--- src/rtl/serial_word_tx.sv ---
// Parallel-to-serial frame transmitter: start, DATA_W bits LSB first, stop.
// Define SERIAL_TX_PARITY_EN to insert an even-parity bit before the stop bit.
module serial_word_tx #(
  parameter int DATA_W       = 8,
  parameter int CLKS_PER_BIT = 16
) (
  input  logic              clk,
  input  logic              clr,
  input  logic              ena,
  input  logic [DATA_W-1:0] tx_data,
  input  logic              tx_valid,
  output logic              tx_ready,
  output logic              tx_line,
  output logic              busy
);

  localparam int CW = $clog2(CLKS_PER_BIT);
  localparam int BW = (DATA_W > 1) ? $clog2(DATA_W) : 1;

  localparam logic [CW-1:0] CNT_LAST = CW'(CLKS_PER_BIT - 1);
  localparam logic [BW-1:0] BIT_LAST = BW'(DATA_W - 1);

  typedef enum logic [2:0] {
    S_IDLE,
    S_START,
    S_DATA,
    S_PARITY,
    S_STOP
  } state_t;

  state_t            r_state;
  state_t            w_state;
  logic [CW-1:0]     r_cnt;
  logic [CW-1:0]     w_cnt;
  logic [BW-1:0]     r_bit;
  logic [BW-1:0]     w_bit;
  logic [DATA_W-1:0] r_shift;
  logic [DATA_W-1:0] w_shift;
  logic              r_line;
  logic              w_line;
  logic              r_busy;
  logic              w_busy;
  logic              w_tick;
  logic              w_accept;
`ifdef SERIAL_TX_PARITY_EN
  logic              r_par;
  logic              w_par;
`endif

  assign tx_ready = (r_state == S_IDLE) && ena;
  assign tx_line  = r_line;
  assign busy     = r_busy;

  // Next-state, bit timing and serial output selection
  always_comb begin
    w_state  = r_state;
    w_cnt    = r_cnt;
    w_bit    = r_bit;
    w_shift  = r_shift;
    w_line   = r_line;
    w_busy   = r_busy;
`ifdef SERIAL_TX_PARITY_EN
    w_par    = r_par;
`endif
    w_tick   = (r_cnt == CNT_LAST);
    w_accept = tx_valid && tx_ready;

    if (r_state != S_IDLE) begin
      w_cnt = w_tick ? '0 : r_cnt + CW'(1);
    end

    unique case (r_state)
      S_IDLE: begin
        w_cnt = '0;
        if (w_accept) begin
          w_state = S_START;
          w_shift = tx_data;
          w_bit   = '0;
          w_line  = 1'b0;
          w_busy  = 1'b1;
`ifdef SERIAL_TX_PARITY_EN
          w_par   = ^tx_data;
`endif
        end
      end
      S_START: begin
        if (w_tick) begin
          w_state = S_DATA;
          w_bit   = '0;
          w_line  = r_shift[0];
        end
      end
      S_DATA: begin
        if (w_tick) begin
          if (r_bit == BIT_LAST) begin
`ifdef SERIAL_TX_PARITY_EN
            w_state = S_PARITY;
            w_line  = r_par;
`else
            w_state = S_STOP;
            w_line  = 1'b1;
`endif
          end else begin
            w_shift = r_shift >> 1;
            w_line  = w_shift[0];
            w_bit   = r_bit + BW'(1);
          end
        end
      end
`ifdef SERIAL_TX_PARITY_EN
      S_PARITY: begin
        if (w_tick) begin
          w_state = S_STOP;
          w_line  = 1'b1;
        end
      end
`endif
      S_STOP: begin
        if (w_tick) begin
          w_state = S_IDLE;
          w_line  = 1'b1;
          w_busy  = 1'b0;
        end
      end
      default: begin
        w_state = S_IDLE;
        w_cnt   = '0;
        w_line  = 1'b1;
        w_busy  = 1'b0;
      end
    endcase
  end

  // State register; everything freezes while ena is low
  always_ff @(posedge clk or posedge clr) begin
    if (clr) begin
      r_state <= S_IDLE;
      r_cnt   <= '0;
      r_bit   <= '0;
      r_shift <= '0;
      r_line  <= 1'b1;
      r_busy  <= 1'b0;
`ifdef SERIAL_TX_PARITY_EN
      r_par   <= 1'b0;
`endif
    end else if (ena) begin
      r_state <= w_state;
      r_cnt   <= w_cnt;
      r_bit   <= w_bit;
      r_shift <= w_shift;
      r_line  <= w_line;
      r_busy  <= w_busy;
`ifdef SERIAL_TX_PARITY_EN
      r_par   <= w_par;
`endif
    end
  end

endmodule

--- config.mk ---
export PLATFORM = ihp-sg13g2
export DESIGN_NAME = serial_word_tx
export DESIGN_NICKNAME = d
export VERILOG_FILES = /design/src/rtl/serial_word_tx.sv
export SDC_FILE = /design/constraint.sdc
export NUM_CORES = 1
export LEC_CHECK = 0
export BUFFER_PORTS_ARGS = -buffer_cell sg13g2_buf_2
export CORE_AREA = 20 20 83 86
export CTS_CLUSTER_DIAMETER = 120
export DETAILED_ROUTE_END_ITERATION = 7
export DIE_AREA = 0 0 103 106
export PLACE_DENSITY = 0.76
export SYNTH_ARGS = -nofsm -noshare
export SYNTH_HDL_FRONTEND = slang
export SYNTH_SLANG_ARGS = --single-unit
--- constraint.sdc ---
create_clock -name clk -period 1.45 [get_ports clk]
set_clock_uncertainty 0.15 [all_clocks]
set_input_delay 0.2175 -clock clk [delete_from_list [all_inputs] [get_ports clk]]
set_output_delay 0.2175 -clock clk [all_outputs]
set_load 0.005 [all_outputs]
==> results of run 1 <==
## flip-flops by register name, summed over array words and instances (netlist names)
name,flops
r_shift,8
r_bit,3
tx_line,1
busy,1
r_state,3
r_cnt,4
## stage by stage
stage | hold WS [ps] | instance area (µm²) | setup WS (ps)
floorplan | 129 | 2060 | 248
global placement | 147 | 2220 | 204
detailed placement | 145 | 2220 | 171
CTS | 30.5 | 2260 | 159
global route | 21.2 | 2260 | 48.0
finish | 44.7 | 2260 | 165
## cell usage after synthesis
| cell | n |
|---|---|
| o21ai_1 | 16 |
| mux2_1 | 16 |
| nor3_1 | 5 |
| nor2_1 | 10 |
| buf_8 | 1 |
| buf_4 | 3 |
| nand4_1 | 3 |
| nand3_1 | 3 |
| nor2b_1 | 2 |
| nand2_1 | 8 |
| xnor2_1 | 1 |
| or2_1 | 4 |
| and3_1 | 2 |
| a22oi_1 | 2 |
| inv_1 | 7 |
| and4_1 | 1 |
| nand3b_1 | 2 |
| dfrbpq_1 | 20 |
| or2_2 | 1 |
| a221oi_1 | 2 |
| nand2b_1 | 1 |
| a21o_1 | 2 |
| a21oi_1 | 6 |
| a21oi_2 | 1 |
## routing by layer
layer | track usage, % | vias up | wire (µm)
Metal3 | 7.27 | 11 | 1540
Metal2 | 13.0 | 426 | 1800
Metal1 | - | 495 | -
Metal4 | 0 | 0 | 77
Metal5 | 0 | - | 0
## cell families after synthesis
logic type	count (synthesis)	share of synthesized area, %
XOR/XNOR	1	0.706
flip-flops	20	47.7
AO/OA/AOI/OAI	29	14.1
AND/OR/NAND/NOR	42	18.3
multiplexers	16	14.1
buffers and inverters	11	5.12
## path summary, 6_finish.rpt
check | startpoint | to | slack [ps]
min reg2reg | r_shift[6] | r_shift[6] | 170
min in group asynchronous | clr | r_shift[7] | 220
max | r_cnt[0] | r_bit[2] | 170
min | tx_data[7] | r_shift[7] | 40
max in group asynchronous | clr | r_cnt[0] | 620
max reg2reg | r_cnt[0] | r_bit[2] | 170
## worst register-to-register path, stage delays in order, from the launching register on
cell	delay, ps
dfrbpq_1	270
nand4_1	300
a21oi_1	140
o21ai_1	130
o21ai_1	130
o21ai_1	60
## where the power goes
part	switching, mW	total [mW]	internal, mW
logic	0.196	0.419	0.223
clock network	0.114	0.183	0.0687
registers	0.109	1.11	0.996
total	0.420	1.71	1.29
## layout make-up
class	count	share of cell area (%)
Timing Repair Buffer	27	10.2
Inverter	7	1.68
Multi-Input combinational cell	88	42.9
Clock buffer	5	2.00
Sequential cell	20	43.3
==> metrics.txt, run 1 <==
Die Y-Extent 106 µm; max-fanout violation count 0; register area 980 µm²; antenna cells 0; cell taking the most area after synthesis dfrbpq_1; outcome finished, final reports clean; critical path's slowest cell nand4_1; core box area 3770 µm²; ANT nets after route 0; overall power 1.71 mW; Req. time, crit path 1380 ps; CP max FO 8; vias in the first global route 973; mapped cell area 2060 µm²; LEAKAGE 106 nW; Syn Nets 131; crit-path cells nand4_1 -> a21oi_1 -> o21ai_1 -> o21ai_1 -> o21ai_1; Net count, final 161; max incr delay on CP 300 ps; WP buf/inv 0; drt total wl 3.42 mm; Worst-path clk slew 60 ps; TritonCTS Buffers 5; Slew Viols, Final 0; fillcell total 200; Post-CTS Setup Bufs 0; post-layout util 60.0%; CTS max path bufs 2; TritonCTS Sinks 20; Sum Neg Setup Slack 0 ps; Total GRT Usage 4.86%; Vias/cell 6.34; Starting Density 54.5%; Hold Crit Class primary input to flip-flop; final hold vios 0; pin count of the biggest net entering global routing 9; initial drt markers 76; initial antenna violation count 0; Avg WL per Cell 23.3 µm; PortBufs 14; Worst slew margin 88.9%; # H-tree levels 2; Clock Latency Late Sink 190 ps; # DRC 0; RSZ-0062 raised after global routing false; Power Density 754 nW/µm²; Mapped Cells 119; share of layout cells above drive strength 1 15.6%; Initial DRT Pass Iterations 4; crit share post-route 88.6%; most frequent cells in the layout 20 x dfrbpq_1, 20 x buf_2, 16 x o21ai_1, 16 x mux2_1, 11 x buf_1; Yosys cell types 24; slew at the pin with the worst max-slew slack 279 ps; Crit path top cell by count o21ai_1; synth warn 1; CTS root buffer buf_2; most area-consuming cells after synthesis dfrbpq_1 48%, mux2_1 14%, o21ai_1 7.1%; share of the yosys chip area belonging to registers 47.7%; Avg Synthesized Cell Area 17.3 µm²; first-pass GRT wire length 5.82 mm; area of the multi-input gates 971 µm²; detailed-route via count 932; Final setup viols 0; VDD IR-drop max 0.00422 V; top cell type's share of synthesized area 47.7%; Hold Crit Depth 3; crit path DAT 1220 ps; Startpoint Class flip-flop; Layout area overhead 10.1%; Worst path top cell family by delay compound AO/OA/AOI/OAI gates; Die Wd 103 µm; # rows 16; Setup CP Type flip-flop to flip-flop; Finished Layout Cells 147; placed cells 142; Highest Clock Rate 0.778 GHz; CP Depth 5; routability cong. 0.474; Max-cap violations 0; Reg2Reg Depth 5; dpl hpwl 2.60 mm; Seq cells post-synth 20; Gates resized, CTS repair 0; Overflow after GRT 0; Crit. End Element flip-flop; Ports 15; cts hold-fix bufs 0; die footprint 10900 µm²; n_taps 0; CTS tree done; fin crit period 1280 ps
No activity file was read; power rests on OpenSTA's default activity.
==> inputs of run 2 (changes only) <==
--- a/config.mk
+++ b/config.mk
@@ -5,6 +5,7 @@
 export SDC_FILE = /design/constraint.sdc
 export NUM_CORES = 1
 export LEC_CHECK = 0
+export ABC_AREA = 1
 export BUFFER_PORTS_ARGS = -buffer_cell sg13g2_buf_2
 export CORE_AREA = 20 20 83 86
 export CTS_CLUSTER_DIAMETER = 120
==> run 2 against run 1 <==
  * Flip-flop and latch count did not move
  * Register-to-register slack hardly changed
  * Via count increased by 7.2%
  * Critical path type unchanged
  * Cell count is 20% higher
  * Total power up 9.6%
  * Core utilization fell by 0.34 points
  * Largest power group unchanged
  * Synthesized cell count up 28%
==> metrics.txt, run 2 <==
Slew Viols, Final 0 (unchanged); Worst slew margin 91.7% (was 88.9%); CTS max path bufs 2 (unchanged); CTS root buffer buf_2 (unchanged); Net count, final 190 (was 161); initial antenna violation count 0 (unchanged); Hold Crit Depth 2 (was 3); most frequent cells in the layout 46 x nand2_1, 22 x buf_2, 19 x inv_1, 19 x dfrbpq_1, 15 x nand3_1 (was 20 x dfrbpq_1, 20 x buf_2, 16 x o21ai_1, 16 x mux2_1, 11 x buf_1); Req. time, crit path 1390 ps (was 1380 ps); Seq cells post-synth 20 (unchanged); PortBufs 14 (unchanged); critical path's slowest cell dfrbpq_1 (was nand4_1); TritonCTS Buffers 5 (unchanged); Sum Neg Setup Slack 0 ps (unchanged); top cell type's share of synthesized area 47.3% (was 47.7%); Final setup viols 0 (unchanged); max incr delay on CP 250 ps (was 300 ps); r2r setup slk 170 ps (about the same); Crit path top cell by count nor2_2 (was o21ai_1); dpl hpwl 2.60 mm (about the same); Ports 15 (unchanged); Die Y-Extent 106 µm (unchanged); max reg flops 8 (unchanged); placed cells 169 (was 142); Reg2Reg Depth 10 (was 5); most common cell after layout, fill and taps aside nand2_1; routability cong. 0.474 (about the same); Vias/cell 5.68 (was 6.34); RSZ-0062 raised after global routing false (unchanged); first-pass GRT wire length 5.57 mm (was 5.82 mm); max-fanout violation count 0 (unchanged); most common cell in the netlist nand2_1 (was dfrbpq_1); crit-path cells nor2_2 -> nand2_2 -> nor2_2 -> nor2_2 -> inv_2 -> nor2_2 -> buf_2 -> nand2_1 -> nand2_1 -> nand2_1 (was nand4_1 -> a21oi_1 -> o21ai_1 -> o21ai_1 -> o21ai_1); TritonCTS Sinks 20 (unchanged); LEAKAGE 102 nW (was 106 nW); outcome finished, final reports clean (unchanged); Layout area overhead 8.76% (was 10.1%); Highest Clock Rate 0.782 GHz (was 0.778 GHz); cts hold-fix bufs 0 (unchanged); Avg WL per Cell 18.7 µm (was 23.3 µm); Overflow after GRT 0 (unchanged); Yosys cell types 20 (was 24); VDD IR-drop max 0.00530 V (was 0.00422 V); Regs by FF count r_shift: 8 flops, r_cnt: 4 flops (unchanged); DP Area 2190 µm² (was 2220 µm²); Clock Latency Late Sink 200 ps (was 190 ps); Die Wd 103 µm (unchanged); CP max FO 6 (was 8); crit share post-route 88.2% (was 88.6%); HP Start ena (was tx_data[7]); final hold vios 0 (unchanged); Worst path top cell family by delay simple AND/OR/NAND/NOR gates (was compound AO/OA/AOI/OAI gates); Setup CP Type flip-flop to flip-flop (unchanged); share of the yosys chip area belonging to registers 47.3% (was 47.7%); final instance area 2250 µm² (was 2260 µm²); detailed-route via count 999 (was 932); crit path DAT 1210 ps (was 1220 ps); share of layout cells above drive strength 1 21.0% (was 15.6%); Startpoint Class flip-flop (unchanged); # rows 16 (unchanged); vias in the first global route 1001 (was 973); CTS tree done (unchanged); Reg2Reg Launch Point r_state[0] (was r_cnt[0]); Mapped Cells 152 (was 119); initial drt markers 51 (was 76); slew at the pin with the worst max-slew slack 209 ps (was 279 ps); cell taking the most area after synthesis dfrbpq_1 (unchanged); dpl ws 108 ps (was 171 ps); Starting Density 54.9% (was 54.5%); top post-synthesis cells by count 46 x nand2_1, 20 x dfrbpq_1, 19 x inv_1 (was 20 x dfrbpq_1, 16 x mux2_1, 16 x o21ai_1); fin crit period 1280 ps (about the same); Initial DRT Pass Iterations 4 (unchanged); Worst-path clk slew 60 ps (about the same); pin count of the biggest net entering global routing 9 (unchanged); # DRC 0 (unchanged); die footprint 10900 µm² (unchanged); Worst Hold Endpoint r_cnt[3] (was r_shift[7]); Syn Nets 164 (was 131); Power Density 831 nW/µm² (was 754 nW/µm²); Main synth FF type dfrbpq_1 (unchanged); Avg Synthesized Cell Area 13.6 µm² (was 17.3 µm²); Total GRT Usage 4.70% (was 4.86%); most area-consuming cells after synthesis dfrbpq_1 47%, nand2_1 16%, nand3_1 6.6% (was dfrbpq_1 48%, mux2_1 14%, o21ai_1 7.1%); worst r2r dst r_bit[1] (was r_bit[2]); Max-cap violations 0 (unchanged); drt total wl 3.29 mm (was 3.42 mm); Hold Crit Class primary input to flip-flop (unchanged); antenna cells 0 (unchanged); WP buf/inv 2 (was 0); ANT nets after route 0 (unchanged); Crit. End Element flip-flop (unchanged); fillcell total 222 (was 200); core box area 3770 µm² (unchanged); # H-tree levels 2 (unchanged); Finished Layout Cells 176 (was 147); synth warn 1 (unchanged); n_taps 0 (unchanged); post-layout util 59.7% (was 60.0%); worst setup margin 171 ps (was 165 ps); register with the most flip-flops r_shift (unchanged); mapped cell area 2070 µm² (was 2060 µm²)
## run 2: changes by cell type after synthesis, moves of 4 or more
cell / change
inv_1: +12
nand3_1: +12
nand2_2: +4
nor2_2: +5
mux2_1: -16
nand2_1: +38
o21ai_1: -6
or2_1: -4
## run 2: timing repair
action	4_1_cts	5_1_grt
hold endpoints to repair	0	0
setup buffers	0	2
endpoints found under the setup margin	0	7
gates resized for setup	0	2
## run 2: worst register-to-register path, delay by kind of cell (launching register included)
kind                   cells  stage delay [ps]
buffers and inverters      2              180
and+or+nand+nor            8              600
DFF                        1              250
## run 2: how the worst max path moves through the flow
stage	endpoint	slack, ps	depth (start not counted)	start
floorplan	r_shift[0]	380	9	r_state[0]
CTS	r_shift[1]	80	9	r_state[1]
finish	r_bit[1]	170	10	r_state[0]
global placement	r_shift[1]	160	9	r_state[1]
global route	r_shift[5]	70	7	r_state[0]
detailed placement	r_shift[1]	110	9	r_state[1]
## run 2: area by class of cell
class	instances	area, µm²	area share, %
sequential	20	982	43.6
clock buffer	5	45.4	2.01
timing repair buffer	22	191	8.46
multi-input combinational	106	894	39.7
inverter	23	140	6.20
## run 2: routing by layer
layer	vias to the layer above	wire length [µm]	global-route usage (%)	share of wire [%]
Metal1	541	-	-	-
Metal2	444	1780	12.2	54
Metal3	14	1460	7.34	44
Metal4	0	50	0	1.5
Metal5	-	0	0	0
## run 2: cell families after synthesis
group                     Yosys count  share of synthesized area [%]
and+or+nand+nor                    90                           35.6
buffers and inverters              26                           9.47
xor gates and xnor gates            1                          0.701
DFF                                20                           47.3
AOI/OAI and AO/OA                  15                           6.92
## run 2: where the power goes
part | internal (mW) | total (mW) | switching, mW
clock network | 0.0686 | 0.182 | 0.114
registers | 1.04 | 1.14 | 0.100
logic | 0.215 | 0.551 | 0.336
## run 2: per-stage QoR
stage | power (mW) | hold WS [ps]
after CTS | 1.87 | 26.5
after detailed placement | 1.69 | 131
final | 1.87 | 34.0
after global placement | 1.67 | 127
after floorplan | 1.56 | 116
after global routing | 2.01 | 32.3
==> inputs of run 3 (changes only) <==
--- a/config.mk
+++ b/config.mk
@@ -7,11 +7,11 @@
 export LEC_CHECK = 0
 export ABC_AREA = 1
 export BUFFER_PORTS_ARGS = -buffer_cell sg13g2_buf_2
-export CORE_AREA = 20 20 83 86
+export CORE_MARGIN = 20
+export CORE_UTILIZATION = 40
 export CTS_CLUSTER_DIAMETER = 120
 export DETAILED_ROUTE_END_ITERATION = 7
-export DIE_AREA = 0 0 103 106
-export PLACE_DENSITY = 0.76
+export PLACE_DENSITY = 0.6
 export SYNTH_ARGS = -nofsm -noshare
 export SYNTH_HDL_FRONTEND = slang
 export SYNTH_SLANG_ARGS = --single-unit
==> constraint.sdc (replaced) <==
create_clock -name clk -period 1.55 [get_ports clk]
set_clock_uncertainty 0.15 [all_clocks]
set_input_delay 0.2325 -clock clk [delete_from_list [all_inputs] [get_ports clk]]
set_output_delay 0.2325 -clock clk [all_outputs]
set_load 0.005 [all_outputs]
==> run 3 against run 2 <==
  * Global-route usage fell by 0.44 points
  * Fmax fell by 5.9%
  * Non-clock buffer count fell by 2
  * First-iteration DRC count down 31%
  * Total power is 3.2% lower
  * Highest routed layer unchanged
  * Cell count is 1.1% lower
  * Worst setup slack gained 19 ps
  * Die area rose by 15%
  * Clock power grew 29%
  * Clock-buffer cell count did not move
  * Routed wire length is 3.8% higher
==> metrics.txt, run 3 (synthesis results as in run 2) <==
outcome finished, final reports clean (unchanged); post-layout util 46.4% (was 59.7%); share of layout cells above drive strength 1 19.0% (was 21.0%); CP max FO 8 (was 6); Sum Neg Setup Slack 0 ps (unchanged); Layout area overhead 9.03% (was 8.76%); most frequent cells in the layout 46 x nand2_1, 20 x dfrbpq_1, 19 x inv_1, 15 x nand3_1, 14 x buf_2 (was 46 x nand2_1, 22 x buf_2, 19 x inv_1, 19 x dfrbpq_1, 15 x nand3_1); first-pass GRT wire length 5.81 mm (was 5.57 mm); Hold Crit Depth 2 (unchanged); Max-cap violations 0 (unchanged); crit path DAT 1280 ps (was 1210 ps); initial drt markers 35 (was 51); CTS max path bufs 2 (unchanged); ANT nets after route 0 (unchanged); max reg flops 8 (unchanged); Ports 15 (unchanged); cts hold-fix bufs 0 (unchanged); Setup CP Type flip-flop to flip-flop (unchanged); Worst-path clk slew 40 ps (was 60 ps); vias in the first global route 1040 (was 1001); final hold vios 0 (unchanged); initial antenna violation count 0 (unchanged); drt total wl 3.42 mm (was 3.29 mm); antenna cells 0 (unchanged); r2r setup slk 190 ps (was 170 ps); VDD IR-drop max 0.00705 V (was 0.00530 V); CTS root buffer buf_4 (was buf_2); fillcell total 312 (was 222); Slew Viols, Final 0 (unchanged); Req. time, crit path 1470 ps (was 1390 ps); Most Crowded Layer GR Metal2 (unchanged); Overflow after GRT 0 (unchanged); Highest Clock Rate 0.736 GHz (was 0.782 GHz); RSZ-0062 raised after global routing false (unchanged); LEAKAGE 171 nW (was 102 nW); CTS tree done (unchanged); dpl hpwl 2.72 mm (was 2.60 mm); PortBufs 14 (unchanged); Initial DRT Pass Iterations 4 (unchanged); overall power 1.81 mW (was 1.87 mW); worst r2r dst r_shift[3] (was r_bit[1]); TritonCTS Buffers 5 (unchanged); Starting Density 42.5% (was 54.9%); Post-CTS Setup Bufs 0 (unchanged); GR Layer Usage Metal4 0% (unchanged); TritonCTS Sinks 20 (unchanged); Power Density 803 nW/µm² (was 831 nW/µm²); slew at the pin with the worst max-slew slack 216 ps (was 209 ps); Reg2Reg Depth 9 (was 10); Net count, final 188 (was 190); fin crit period 1360 ps (was 1280 ps); Worst Hold Endpoint r_cnt[3] (unchanged); Global Route Metal2 Usage 10.4% (was 12.2%); Worst slew margin 91.4% (was 91.7%); Metal3 Use GR 7.07% (was 7.34%); Gates resized, CTS repair 0 (unchanged); core box area 4870 µm² (was 3770 µm²); Regs by FF count r_shift: 8 flops, r_cnt: 4 flops (unchanged); Total GRT Usage 4.26% (was 4.70%); Avg WL per Cell 19.7 µm (was 18.7 µm); Clock Latency Late Sink 190 ps (was 200 ps); # DRC 0 (unchanged); Reg2Reg Launch Point r_state[0] (unchanged); Hold Crit Class primary input to flip-flop (unchanged); detailed-route via count 1010 (was 999); # H-tree levels 2 (unchanged); Vias/cell 5.80 (was 5.68); max-fanout violation count 0 (unchanged); routability cong. 0.489 (was 0.474); most common cell after layout, fill and taps aside nand2_1 (unchanged); Crit. End Element flip-flop (unchanged); HP Start ena (unchanged); pin count of the biggest net entering global routing 9 (unchanged); Die Wd 112 µm (was 103 µm); die footprint 12500 µm² (was 10900 µm²); n_taps 0 (unchanged); Final setup viols 0 (unchanged); Startpoint Class flip-flop (unchanged); register with the most flip-flops r_shift (unchanged); Die Y-Extent 112 µm (was 106 µm); crit share post-route 87.7% (was 88.2%); # rows 18 (was 16)
## run 3: layout make-up
| type | instances | area (µm²) | share of cell area (%) |
|---|---|---|---|
| clock buffers | 5 | 72.6 | 3.22 |
| inverters | 23 | 140 | 6.19 |
| multi-input cells | 106 | 894 | 39.6 |
| flip-flops and latches | 20 | 980 | 43.4 |
| repair buffers | 20 | 171 | 7.56 |
## run 3: how the worst max path moves through the flow
| stage | startpoint | to | slack, ps | cells after the start |
|---|---|---|---|---|
| 3_3_place_gp | ena | r_shift[3] | 240 | 8 |
| 3_5_place_dp | r_state[0] | r_shift[4] | 200 | 9 |
| 4_1_cts | r_state[0] | r_shift[3] | 190 | 9 |
| 2_1_floorplan | r_state[0] | r_shift[0] | 480 | 9 |
| 5_1_grt | r_state[0] | r_shift[4] | 90 | 9 |
| 6_report | r_state[0] | r_shift[3] | 190 | 9 |
## run 3: through the flow
| step | cells | instance area (µm²) | worst slack [ps] | hold slack (ps) |
|---|---|---|---|---|
| 2_1_floorplan | 152 | 2070 | 480 | 116 |
| 3_3_place_gp | 169 | 2180 | 244 | 129 |
| 3_5_place_dp | 169 | 2180 | 202 | 136 |
| 4_1_cts | 174 | 2260 | 189 | 53.8 |
| 5_1_grt | 174 | 2260 | 87.2 | 66.0 |
| 6_report | 174 | 2260 | 191 | 66.6 |
## run 3: power breakdown
part / internal, mW / switching (mW)
Combinational: 0.194 / 0.319
Sequential: 0.972 / 0.0918
Clock: 0.119 / 0.116
## run 3: layer usage
layer,wire [µm],vias up
Metal2,1760,448
Metal1,-,542
Metal5,0,-
Metal4,79,0
Metal3,1590,20
## run 3: worst max-delay path, stage by stage, from the launching register on
cell and delay (ps):
dfrbpq_1 250, nor2_2 100, nand2_2 60, nor2_2 30, nor2_2 110, inv_2 60, nor2_2 120, buf_1 190
nand3_1 120, nand2_1 60
